==> src/rtl/calc_pkg.sv <==
// Shared constants for the sequential calculator.
// Op codes, token kinds and FSM state encoding.
package calc_pkg;

    localparam logic [1:0] OP_ADD   = 2'd0;
    localparam logic [1:0] OP_SUB   = 2'd1;
    localparam logic [1:0] OP_EQUAL = 2'd2;
    localparam logic [1:0] OP_CLEAR = 2'd3;

    localparam logic KIND_OPND = 1'b0;
    localparam logic KIND_OP   = 1'b1;

    typedef enum logic [1:0] {
        ST_IDLE,
        ST_WAIT_OP,
        ST_WAIT_OPND,
        ST_OUT
    } state_t;

endpackage

==> src/rtl/calc_alu.sv <==
// Combinational add/sub with carry/borrow or
// two's-complement overflow detection.
module calc_alu
    import calc_pkg::*;
#(
    parameter int W      = 8,
    parameter int SIGNED = 0
) (
    input  logic [W-1:0] a,
    input  logic [W-1:0] b,
    input  logic         sub,
    output logic [W-1:0] sum,
    output logic         ovf
);

    logic [W:0] ext;

    always_comb begin
        if (sub) begin
            ext = {1'b0, a} - {1'b0, b};
        end else begin
            ext = {1'b0, a} + {1'b0, b};
        end
        sum = ext[W-1:0];
        if (SIGNED != 0) begin
            // sub: a - b overflows when signs differ and result leaves a's sign
            if (sub) begin
                ovf = (a[W-1] != b[W-1]) &&
                      (sum[W-1] != a[W-1]);
            end else begin
                ovf = (a[W-1] == b[W-1]) &&
                      (sum[W-1] != a[W-1]);
            end
        end else begin
            ovf = ext[W];
        end
    end

endmodule

==> src/rtl/calc_seq_alu.sv <==
// Token-driven accumulator calculator with valid/ready
// input and a backpressured result port.
module calc_seq_alu
    import calc_pkg::*;
#(
    parameter int W      = 8,
    parameter int SIGNED = 0,
    parameter int CHAIN  = 0
) (
    input  logic         clk,
    input  logic         rst,
    input  logic         in_valid,
    output logic         in_ready,
    input  logic         in_kind,
    input  logic [W-1:0] in_data,
    output logic         out_valid,
    input  logic         out_ready,
    output logic [W-1:0] out_result,
    output logic         out_ovf,
    output logic         err
);

    state_t       state_q, state_d;
    logic [W-1:0] acc_q, acc_d;
    logic         ovf_q, ovf_d;
    logic [1:0]   op_q, op_d;
    logic [W-1:0] res_q, res_d;
    logic         rovf_q, rovf_d;
    logic         err_q, err_d;

    logic         take;
    logic         is_op;
    logic [1:0]   op;
    logic [W-1:0] alu_sum;
    logic         alu_ovf;

    assign in_ready   = (state_q != ST_OUT);
    assign out_valid  = (state_q == ST_OUT);
    assign out_result = res_q;
    assign out_ovf    = rovf_q;
    assign err        = err_q;

    assign take  = in_valid && in_ready;
    assign is_op = (in_kind == KIND_OP);
    assign op    = in_data[1:0];

    calc_alu #(
        .W      (W),
        .SIGNED (SIGNED)
    ) u_alu (
        .a   (acc_q),
        .b   (in_data),
        .sub (op_q == OP_SUB),
        .sum (alu_sum),
        .ovf (alu_ovf)
    );

    always_comb begin
        state_d = state_q;
        acc_d   = acc_q;
        ovf_d   = ovf_q;
        op_d    = op_q;
        res_d   = res_q;
        rovf_d  = rovf_q;
        err_d   = 1'b0;
        if (take && is_op && (op == OP_CLEAR)) begin
            state_d = ST_IDLE;
            acc_d   = '0;
            ovf_d   = 1'b0;
        end else begin
            unique case (state_q)
                ST_IDLE: begin
                    if (take) begin
                        if (!is_op) begin
                            acc_d   = in_data;
                            ovf_d   = 1'b0;
                            state_d = ST_WAIT_OP;
                        end else begin
                            err_d = 1'b1;
                        end
                    end
                end
                ST_WAIT_OP: begin
                    if (take) begin
                        if (!is_op) begin
                            err_d = 1'b1;
                        end else if (op == OP_EQUAL) begin
                            res_d   = acc_q;
                            rovf_d  = ovf_q;
                            state_d = ST_OUT;
                        end else begin
                            op_d    = op;
                            state_d = ST_WAIT_OPND;
                        end
                    end
                end
                ST_WAIT_OPND: begin
                    if (take) begin
                        if (!is_op) begin
                            acc_d   = alu_sum;
                            ovf_d   = ovf_q | alu_ovf;
                            state_d = ST_WAIT_OP;
                        end else if (op == OP_EQUAL) begin
                            err_d = 1'b1;
                        end else begin
                            op_d = op;
                        end
                    end
                end
                ST_OUT: begin
                    if (out_ready) begin
                        if (CHAIN != 0) begin
                            // continue from the result as a new first operand
                            acc_d   = res_q;
                            ovf_d   = 1'b0;
                            state_d = ST_WAIT_OP;
                        end else begin
                            state_d = ST_IDLE;
                        end
                    end
                end
                default: begin
                    state_d = ST_IDLE;
                end
            endcase
        end
    end

    always_ff @(posedge clk) begin
        if (rst) begin
            state_q <= ST_IDLE;
            acc_q   <= '0;
            ovf_q   <= 1'b0;
            op_q    <= OP_ADD;
            res_q   <= '0;
            rovf_q  <= 1'b0;
            err_q   <= 1'b0;
        end else begin
            state_q <= state_d;
            acc_q   <= acc_d;
            ovf_q   <= ovf_d;
            op_q    <= op_d;
            res_q   <= res_d;
            rovf_q  <= rovf_d;
            err_q   <= err_d;
        end
    end

endmodule
==> config.mk <==
export PLATFORM = asap7
export DESIGN_NAME = calc_seq_alu
export DESIGN_NICKNAME = d
export VERILOG_FILES = /design/src/rtl/calc_pkg.sv /design/src/rtl/calc_alu.sv /design/src/rtl/calc_seq_alu.sv
export SDC_FILE = /design/constraint.sdc
export NUM_CORES = 1
export LEC_CHECK = 0
export ABC_AREA = 1
export BUFFER_PORTS_ARGS = -buffer_cell BUFx2_ASAP7_75t_R
export CAP_MARGIN = 20
export CORE_ASPECT_RATIO = 1.75
export CORE_MARGIN = 2
export CORE_UTILIZATION = 50
export CORNER = TC
export CTS_CLUSTER_SIZE = 25
export DETAILED_ROUTE_END_ITERATION = 12
export PLACE_DENSITY = 0.68
export SYNTH_ARGS = -nofsm -noshare
export SYNTH_HDL_FRONTEND = slang
export SYNTH_SLANG_ARGS = --single-unit
==> constraint.sdc <==
# times in ps, capacitances in fF
create_clock -name clk -period 539 [get_ports clk]
set_input_delay 80.85 -clock clk [delete_from_list [all_inputs] [get_ports clk]]
set_output_delay 80.85 -clock clk [all_outputs]
set_load 2 [all_outputs]
Word level (Yosys, flattened, before mapping)
Cells that the tools add are included.
Operators by class
  $add $sub $neg: 2
  equality and inequality tests: 16
  mux-type cells: 26
  bitwise operators: 3
  reductions and logical operators: 12
Operators with widths (number)
  $mux W8: 4
  $reduce_and A5 Y1: 4
  $ne A2 B2 Y1 const B: 8
  $pmux W8 S2: 1
  $mux W1: 12
  $mux W2: 5
  $add A8 B8 Y9: 1
  $mux W9: 1
  $sub A8 B8 Y9: 1
  $eq A2 B2 Y1 const B: 4
  $pmux W2 S3: 1
  $reduce_or A2 Y1: 3
  $eq A2 B1 Y1 const B: 2
  $ne A2 B1 Y1 const B: 2
  $logic_and A1 B1 Y1: 3
  $pmux W1 S3: 1
  $logic_not A2 Y1: 1
  $not A1 Y1: 2
  $pmux W1 S2: 1
  $reduce_bool A2 Y1: 1
  $or A1 B1 Y1: 1
Storage, ports and cells
  register bits after elaboration: 23
  input bits: 13
  output and inout bits: 12
  word-level logic and storage cells: 66

Longest topological paths before layout
  depth after elaboration: 6
  mapped depth: 17
  gate-level depth less buffers: 16

Modules after synthesis
From an unflattened synthesis, not the netlist that was laid out.
Unflattened totals
  cell total of the unflattened synthesis: 302
  area, all modules: 33.665 sq um
Modules (own cells, without submodules)
  calc_seq_alu: instances 1, cells an instance 175, area each 20.835 sq um
  calc_alu: instances 1, cells an instance 127, area each 12.830 sq um

Worst setup path after synthesis
Ideal clock, no wire load.
  path type: input-to-reg
  from: in in_data[0]
  to: reg acc_q[5]
  library setup time: 21.2 ps
  arrival: 398.5 ps
  data required time: 517.8 ps
  path slack: 119.3 ps
  stages on the path: 14
  path buffers: 1
  cells stage by stage: BUFx6f NOR2x2 INVx1 AND3x1 AO21x1 INVx1 FAx1 INVx1 FAx1 NOR3x1 AOI21x1 XOR2x2 AO21x1 AOI21x1
On the way
  cells in the longest elaborated chain, start to end: 5
RTL lines
  start, declared: line calc_seq_alu.sv:15  | input logic [W-1:0] in_data,
  $add A8 B8 Y9 or $sub A8 B8 Y9 (tied branches): line calc_alu.sv:22, calc_alu.sv:20
  $mux W9: line calc_alu.sv:19  | if (sub) begin
  $mux W8: line calc_seq_alu.sv:99  | if (!is_op) begin
  $mux W8: line calc_seq_alu.sv:98  | if (take) begin
  $pmux W8 S2: line calc_seq_alu.sv:71  | unique case (state_q)
  end signal, assigned: line calc_seq_alu.sv:132  | acc_q <= '0;
  end signal, assigned: line calc_seq_alu.sv:140  | acc_q <= acc_d;
  end, declared: line calc_seq_alu.sv:24  | logic [W-1:0] acc_q, acc_d;
Several ways; a longest one is shown, not always the timed one. The select of a mux whose other input is x is not followed.
A chain may end at the register's enable or synchronous reset.

Final worst setup path
  from: reg op_q[0]
  to: reg acc_q[5]
On the way
  cells in the longest elaborated chain, start to end: 5
RTL lines
  start, declared: line calc_seq_alu.sv:26  | logic [1:0] op_q, op_d;
  start signal, assigned: line calc_seq_alu.sv:142  | op_q <= op_d;
  $eq A2 B1 Y1: line calc_seq_alu.sv:53  | .sub (op_q == OP_SUB),
  $mux W9: line calc_alu.sv:19
  $mux W8: line calc_seq_alu.sv:99
  $mux W8: line calc_seq_alu.sv:98
  $pmux W8 S2: line calc_seq_alu.sv:71
Every way passes these cells. The select of a mux whose other input is x is not followed.

==> run_summary.xml <==
<?xml version="1.0" encoding="UTF-8"?>
<metrics>
  <group name="sta">
    <metric name="tns" unit="ps">0</metric>
    <metric name="setup_viol_count_final" unit="">0</metric>
    <metric name="tightestPinTransition" unit="ps">125</metric>
    <metric name="max_clock_freq" unit="MHz">2380</metric>
    <metric name="slew_violations" unit="">0</metric>
    <metric name="grt_setup_unrepaired" unit="">false</metric>
    <metric name="period_minus_slack" unit="ps">421</metric>
    <metric name="finClkSkew" unit="ps">3.91</metric>
    <metric name="final_worst_path_cycle_share" unit="%">78.1</metric>
    <metric name="hold_viol" unit="">0</metric>
    <metric name="max-slew-margin-rel" unit="%">61.1</metric>
  </group>
  <group name="worst_hold_path">
    <metric name="min_path_type" unit="">reg -&gt; reg</metric>
  </group>
  <group name="synth">
    <metric name="synth.top_cells.by_area" unit="">DFFHQNx1_ASAP7_75t_R 23%, AOI21x1_ASAP7_75t_R 11%, NAND2x1_ASAP7_75t_R 10%</metric>
    <metric name="main_synth_ff_type" unit="">DFFHQNx1_ASAP7_75t_R</metric>
    <metric name="synth.top_cell.area_share" unit="%">22.7</metric>
    <metric name="synthesis.yosys.warnings" unit="">1</metric>
    <metric name="synth.avg_cell_area" unit="um2">0.112</metric>
    <metric name="asyncSetResetFlopFracSynth" unit="%">0</metric>
    <metric name="synthesis.instances" unit="">265</metric>
    <metric name="synth_net_count" unit="">280</metric>
    <metric name="synthMostInstantiatedCell" unit="">INVx1_ASAP7_75t_R</metric>
    <metric name="synth_seq_cells" unit="">23</metric>
    <metric name="netlist_top_cells_count" unit="">50 x INVx1_ASAP7_75t_R, 35 x NAND2x1_ASAP7_75t_R, 29 x AOI21x1_ASAP7_75t_R, 23 x DFFHQNx1_ASAP7_75t_R, 22 x OAI21x1_ASAP7_75t_R</metric>
    <metric name="post_synthesis_cell_type_with_the_largest_combined_area" unit="">DFFHQNx1_ASAP7_75t_R</metric>
    <metric name="post_synth_num_cell_types" unit="">25</metric>
    <metric name="synth_sequential_area_ratio" unit="%">22.7</metric>
    <metric name="mapped_cell_area" unit="um2">29.6</metric>
  </group>
  <group name="detailed_routing">
    <metric name="post-route-drc-count" unit="">0</metric>
    <metric name="drt-pass1-iter-count" unit="">5</metric>
    <metric name="route.antenna.remaining_nets" unit="">0</metric>
    <metric name="wl_m2" unit="um">175</metric>
    <metric name="m3WireLength" unit="um">361</metric>
    <metric name="vias_per_cell" unit="">5.92</metric>
    <metric name="routed_wire_length_per_instance" unit="um">1.64</metric>
    <metric name="detailroute.wirelength.m4" unit="um">29</metric>
    <metric name="drtIter0Drc" unit="">13</metric>
    <metric name="via_total_after_detailed_routing" unit="">2118</metric>
    <metric name="route.top_layer_used" unit="">M5</metric>
    <metric name="routed_wl" unit="um">586</metric>
  </group>
  <group name="die">
    <metric name="initial_cell_density_of_the_core" unit="%">51.7</metric>
    <metric name="std_cell_rows" unit="">37</metric>
    <metric name="die_w" unit="um">9.81</metric>
    <metric name="core" unit="um2">57.2</metric>
    <metric name="die_height" unit="um">14.2</metric>
    <metric name="die_area" unit="um2">139</metric>
    <metric name="io_pins" unit="">25</metric>
  </group>
  <group name="worst_setup_path">
    <metric name="setup.worst_path.class" unit="">reg -&gt; reg</metric>
    <metric name="arrival" unit="ps">456</metric>
    <metric name="cp_cell_sequence" unit="">INVx2 -&gt; NAND2x2 -&gt; AND3x1 -&gt; AO21x1 -&gt; INVx1 -&gt; FAx1 -&gt; INVx1 -&gt; FAx1 -&gt; NOR3x1 -&gt; AOI21x1 -&gt; XOR2x2 -&gt; AO21x1 -&gt; AOI21x1</metric>
    <metric name="crit_slowest_cell" unit="">DFFHQNx1_ASAP7_75t_R</metric>
    <metric name="required" unit="ps">574</metric>
    <metric name="critical-path-top-delay-family" unit="">simple AND/OR/NAND/NOR gates</metric>
    <metric name="cp-end-kind" unit="">flop</metric>
    <metric name="max_stage_delay" unit="ps">73</metric>
    <metric name="timing.critical_path.fanout_max" unit="">13</metric>
    <metric name="timing.critical_path.buf_inv" unit="">3</metric>
    <metric name="worst_setup_path_start_kind" unit="">flop</metric>
  </group>
  <group name="status">
    <metric name="run_status" unit="">complete, no violations</metric>
  </group>
  <group name="place">
    <metric name="place.detailed.instances" unit="">354</metric>
    <metric name="detailed_place_hpwl" unit="um">505</metric>
    <metric name="gp_congestion" unit="">0.569</metric>
    <metric name="port_buffers" unit="">24</metric>
  </group>
  <group name="power">
    <metric name="switching_power" unit="uW">43.3</metric>
    <metric name="cellInternalPower" unit="uW">80.2</metric>
    <metric name="share_clk_of_total_power" unit="%">24.4</metric>
    <metric name="power.switching_fraction" unit="%">35.0</metric>
    <metric name="irDropWorstVdd" unit="mV">1.87</metric>
    <metric name="cellPowerDensity" unit="nW/um2">3750</metric>
    <metric name="pwr-share-seq" unit="%">43.9</metric>
    <metric name="cellLeakagePower" unit="uW">0.0271</metric>
    <metric name="pwr-share-comb" unit="%">31.7</metric>
  </group>
  <group name="finish">
    <metric name="syn_to_final_growth" unit="%">11.4</metric>
    <metric name="antenna_cells_inserted" unit="">0</metric>
    <metric name="post_route_cells_drive_above_1_share" unit="%">22.5</metric>
    <metric name="multi_input_area" unit="um2">19.5</metric>
    <metric name="fillers" unit="">386</metric>
    <metric name="seqCellArea" unit="um2">6.71</metric>
    <metric name="layout.nets" unit="">300</metric>
    <metric name="layout.cells.non_filler" unit="">358</metric>
  </group>
  <group name="cts">
    <metric name="cts_hold_buffers" unit="">0</metric>
    <metric name="clockBufferDepth" unit="">2</metric>
    <metric name="cts_tree" unit="">built</metric>
    <metric name="cts.reportedPaths.clkPinSlew" unit="ps">43</metric>
    <metric name="cts.repair_timing.setup_buffer_count" unit="">0</metric>
    <metric name="ctsRootBufferMaster" unit="">BUFx2_ASAP7_75t_R</metric>
    <metric name="clk_latency" unit="ps">50</metric>
    <metric name="numCtsBuffers" unit="">3</metric>
    <metric name="ctsHtreeMaxLevel" unit="">1</metric>
    <metric name="cts_repair_resize_count" unit="">0</metric>
    <metric name="numClockSinks" unit="">23</metric>
  </group>
  <group name="flow_run">
    <metric name="cap_viol_max_count" unit="">0</metric>
  </group>
  <group name="grt">
    <metric name="grtUsageTotal" unit="%">5.25</metric>
    <metric name="overflow" unit="">0</metric>
    <metric name="grt_max_degree" unit="">19</metric>
    <metric name="grt_first_pass_wirelength" unit="um">962</metric>
    <metric name="first_global_vias" unit="">2119</metric>
  </group>
</metrics>
## stage by stage
step | hold slack, ps | power, uW | util (%) | instance area (um2) | worst slack, ps
floorplan | 53.5 | 90.9 | - | 29.6 | 119
global placement | 57.0 | 95.5 | 56.9 | 32.5 | 89.8
detailed placement | 57.1 | 95.7 | 56.9 | 32.5 | 84.9
CTS | 55.4 | 124 | 57.6 | 33.0 | 118
global route | 59.4 | 127 | 57.6 | 33.0 | 96.2
finish | 54.9 | 124 | 57.6 | 33.0 | 118
## cell type report
cell class | count | share of cell area, %
Tap cell | 74 | 6.55
Clock buffer | 4 | 1.28
Inverter | 54 | 7.43
Multi-Input combinational cell | 179 | 59.1
Timing Repair Buffer | 24 | 5.31
Sequential cell | 23 | 20.4
## power groups by stage
stage          combinational (uW)  clock, uW  sequential [uW]
4_1_cts                      39.2       30.1             54.2
5_1_grt                      41.1       31.6             54.3
3_3_place_gp                 39.0          0             56.5
6_report                     39.2       30.1             54.2
2_1_floorplan                34.7          0             56.2
3_5_place_dp                 39.1          0             56.6
## sequential cells by signal, indices dropped and copies added, names as in the netlist
| signal | count |
|---|---|
| op_q | 2 |
| ovf_q | 1 |
| acc_q | 8 |
| out_ovf | 1 |
| state_q | 2 |
| out_result | 8 |
| err | 1 |
## final timing paths
| check | start | endpoint | slack, ps | cells past startpoint |
|---|---|---|---|---|
| setup / recovery | op_q[0] | acc_q[5] | 118 | 13 |
| setup reg to reg | op_q[0] | acc_q[5] | 118 | 13 |
| hold reg to reg | ovf_q | ovf_q | 55 | 1 |
| hold / removal | ovf_q | ovf_q | 55 | 1 |
## cell families after synthesis
logic type / count (synthesis) / share of synthesized area [%]
xor gates and xnor gates: 4 / 2.17
buffers and inverters: 63 / 11.5
DFF: 23 / 22.7
and+or+nand+nor: 87 / 29.9
AOI/OAI and AO/OA: 86 / 32.4
adders and majority gates: 2 / 1.38
## per-layer routing
metal / vias up / track usage (%)
M3: 61 / 14.1
M2: 1154 / 7.76
M6: 0 / 0
M7: - / 0
M5: 0 / 1.24
M1: 883 / -
M4: 20 / 1.64
## placed cells by master (no fill, tap or decap), types with 4 or more instances in the layout
| master | Yosys | routed |
|---|---|---|
| INVx1_ASAP7_75t_R | 50 | 50 |
| NAND3x1_ASAP7_75t_R | 7 | 7 |
| OA21x2_ASAP7_75t_R | 5 | 5 |
| OA211x2_ASAP7_75t_R | 9 | 9 |
| NOR3x1_ASAP7_75t_R | 5 | 5 |
| AOI21x1_ASAP7_75t_R | 29 | 29 |
| NAND2x1_ASAP7_75t_R | 35 | 35 |
| AND3x1_ASAP7_75t_R | 7 | 7 |
| NOR2x1_ASAP7_75t_R | 19 | 19 |
| AO21x1_ASAP7_75t_R | 18 | 18 |
| BUFx2_ASAP7_75t_R | 4 | 27 |
| AND2x2_ASAP7_75t_R | 8 | 8 |
| OAI21x1_ASAP7_75t_R | 22 | 22 |
| XOR2x2_ASAP7_75t_R | 4 | 4 |
| DFFHQNx1_ASAP7_75t_R | 23 | 23 |
Power figures use the tool's default switching activity.
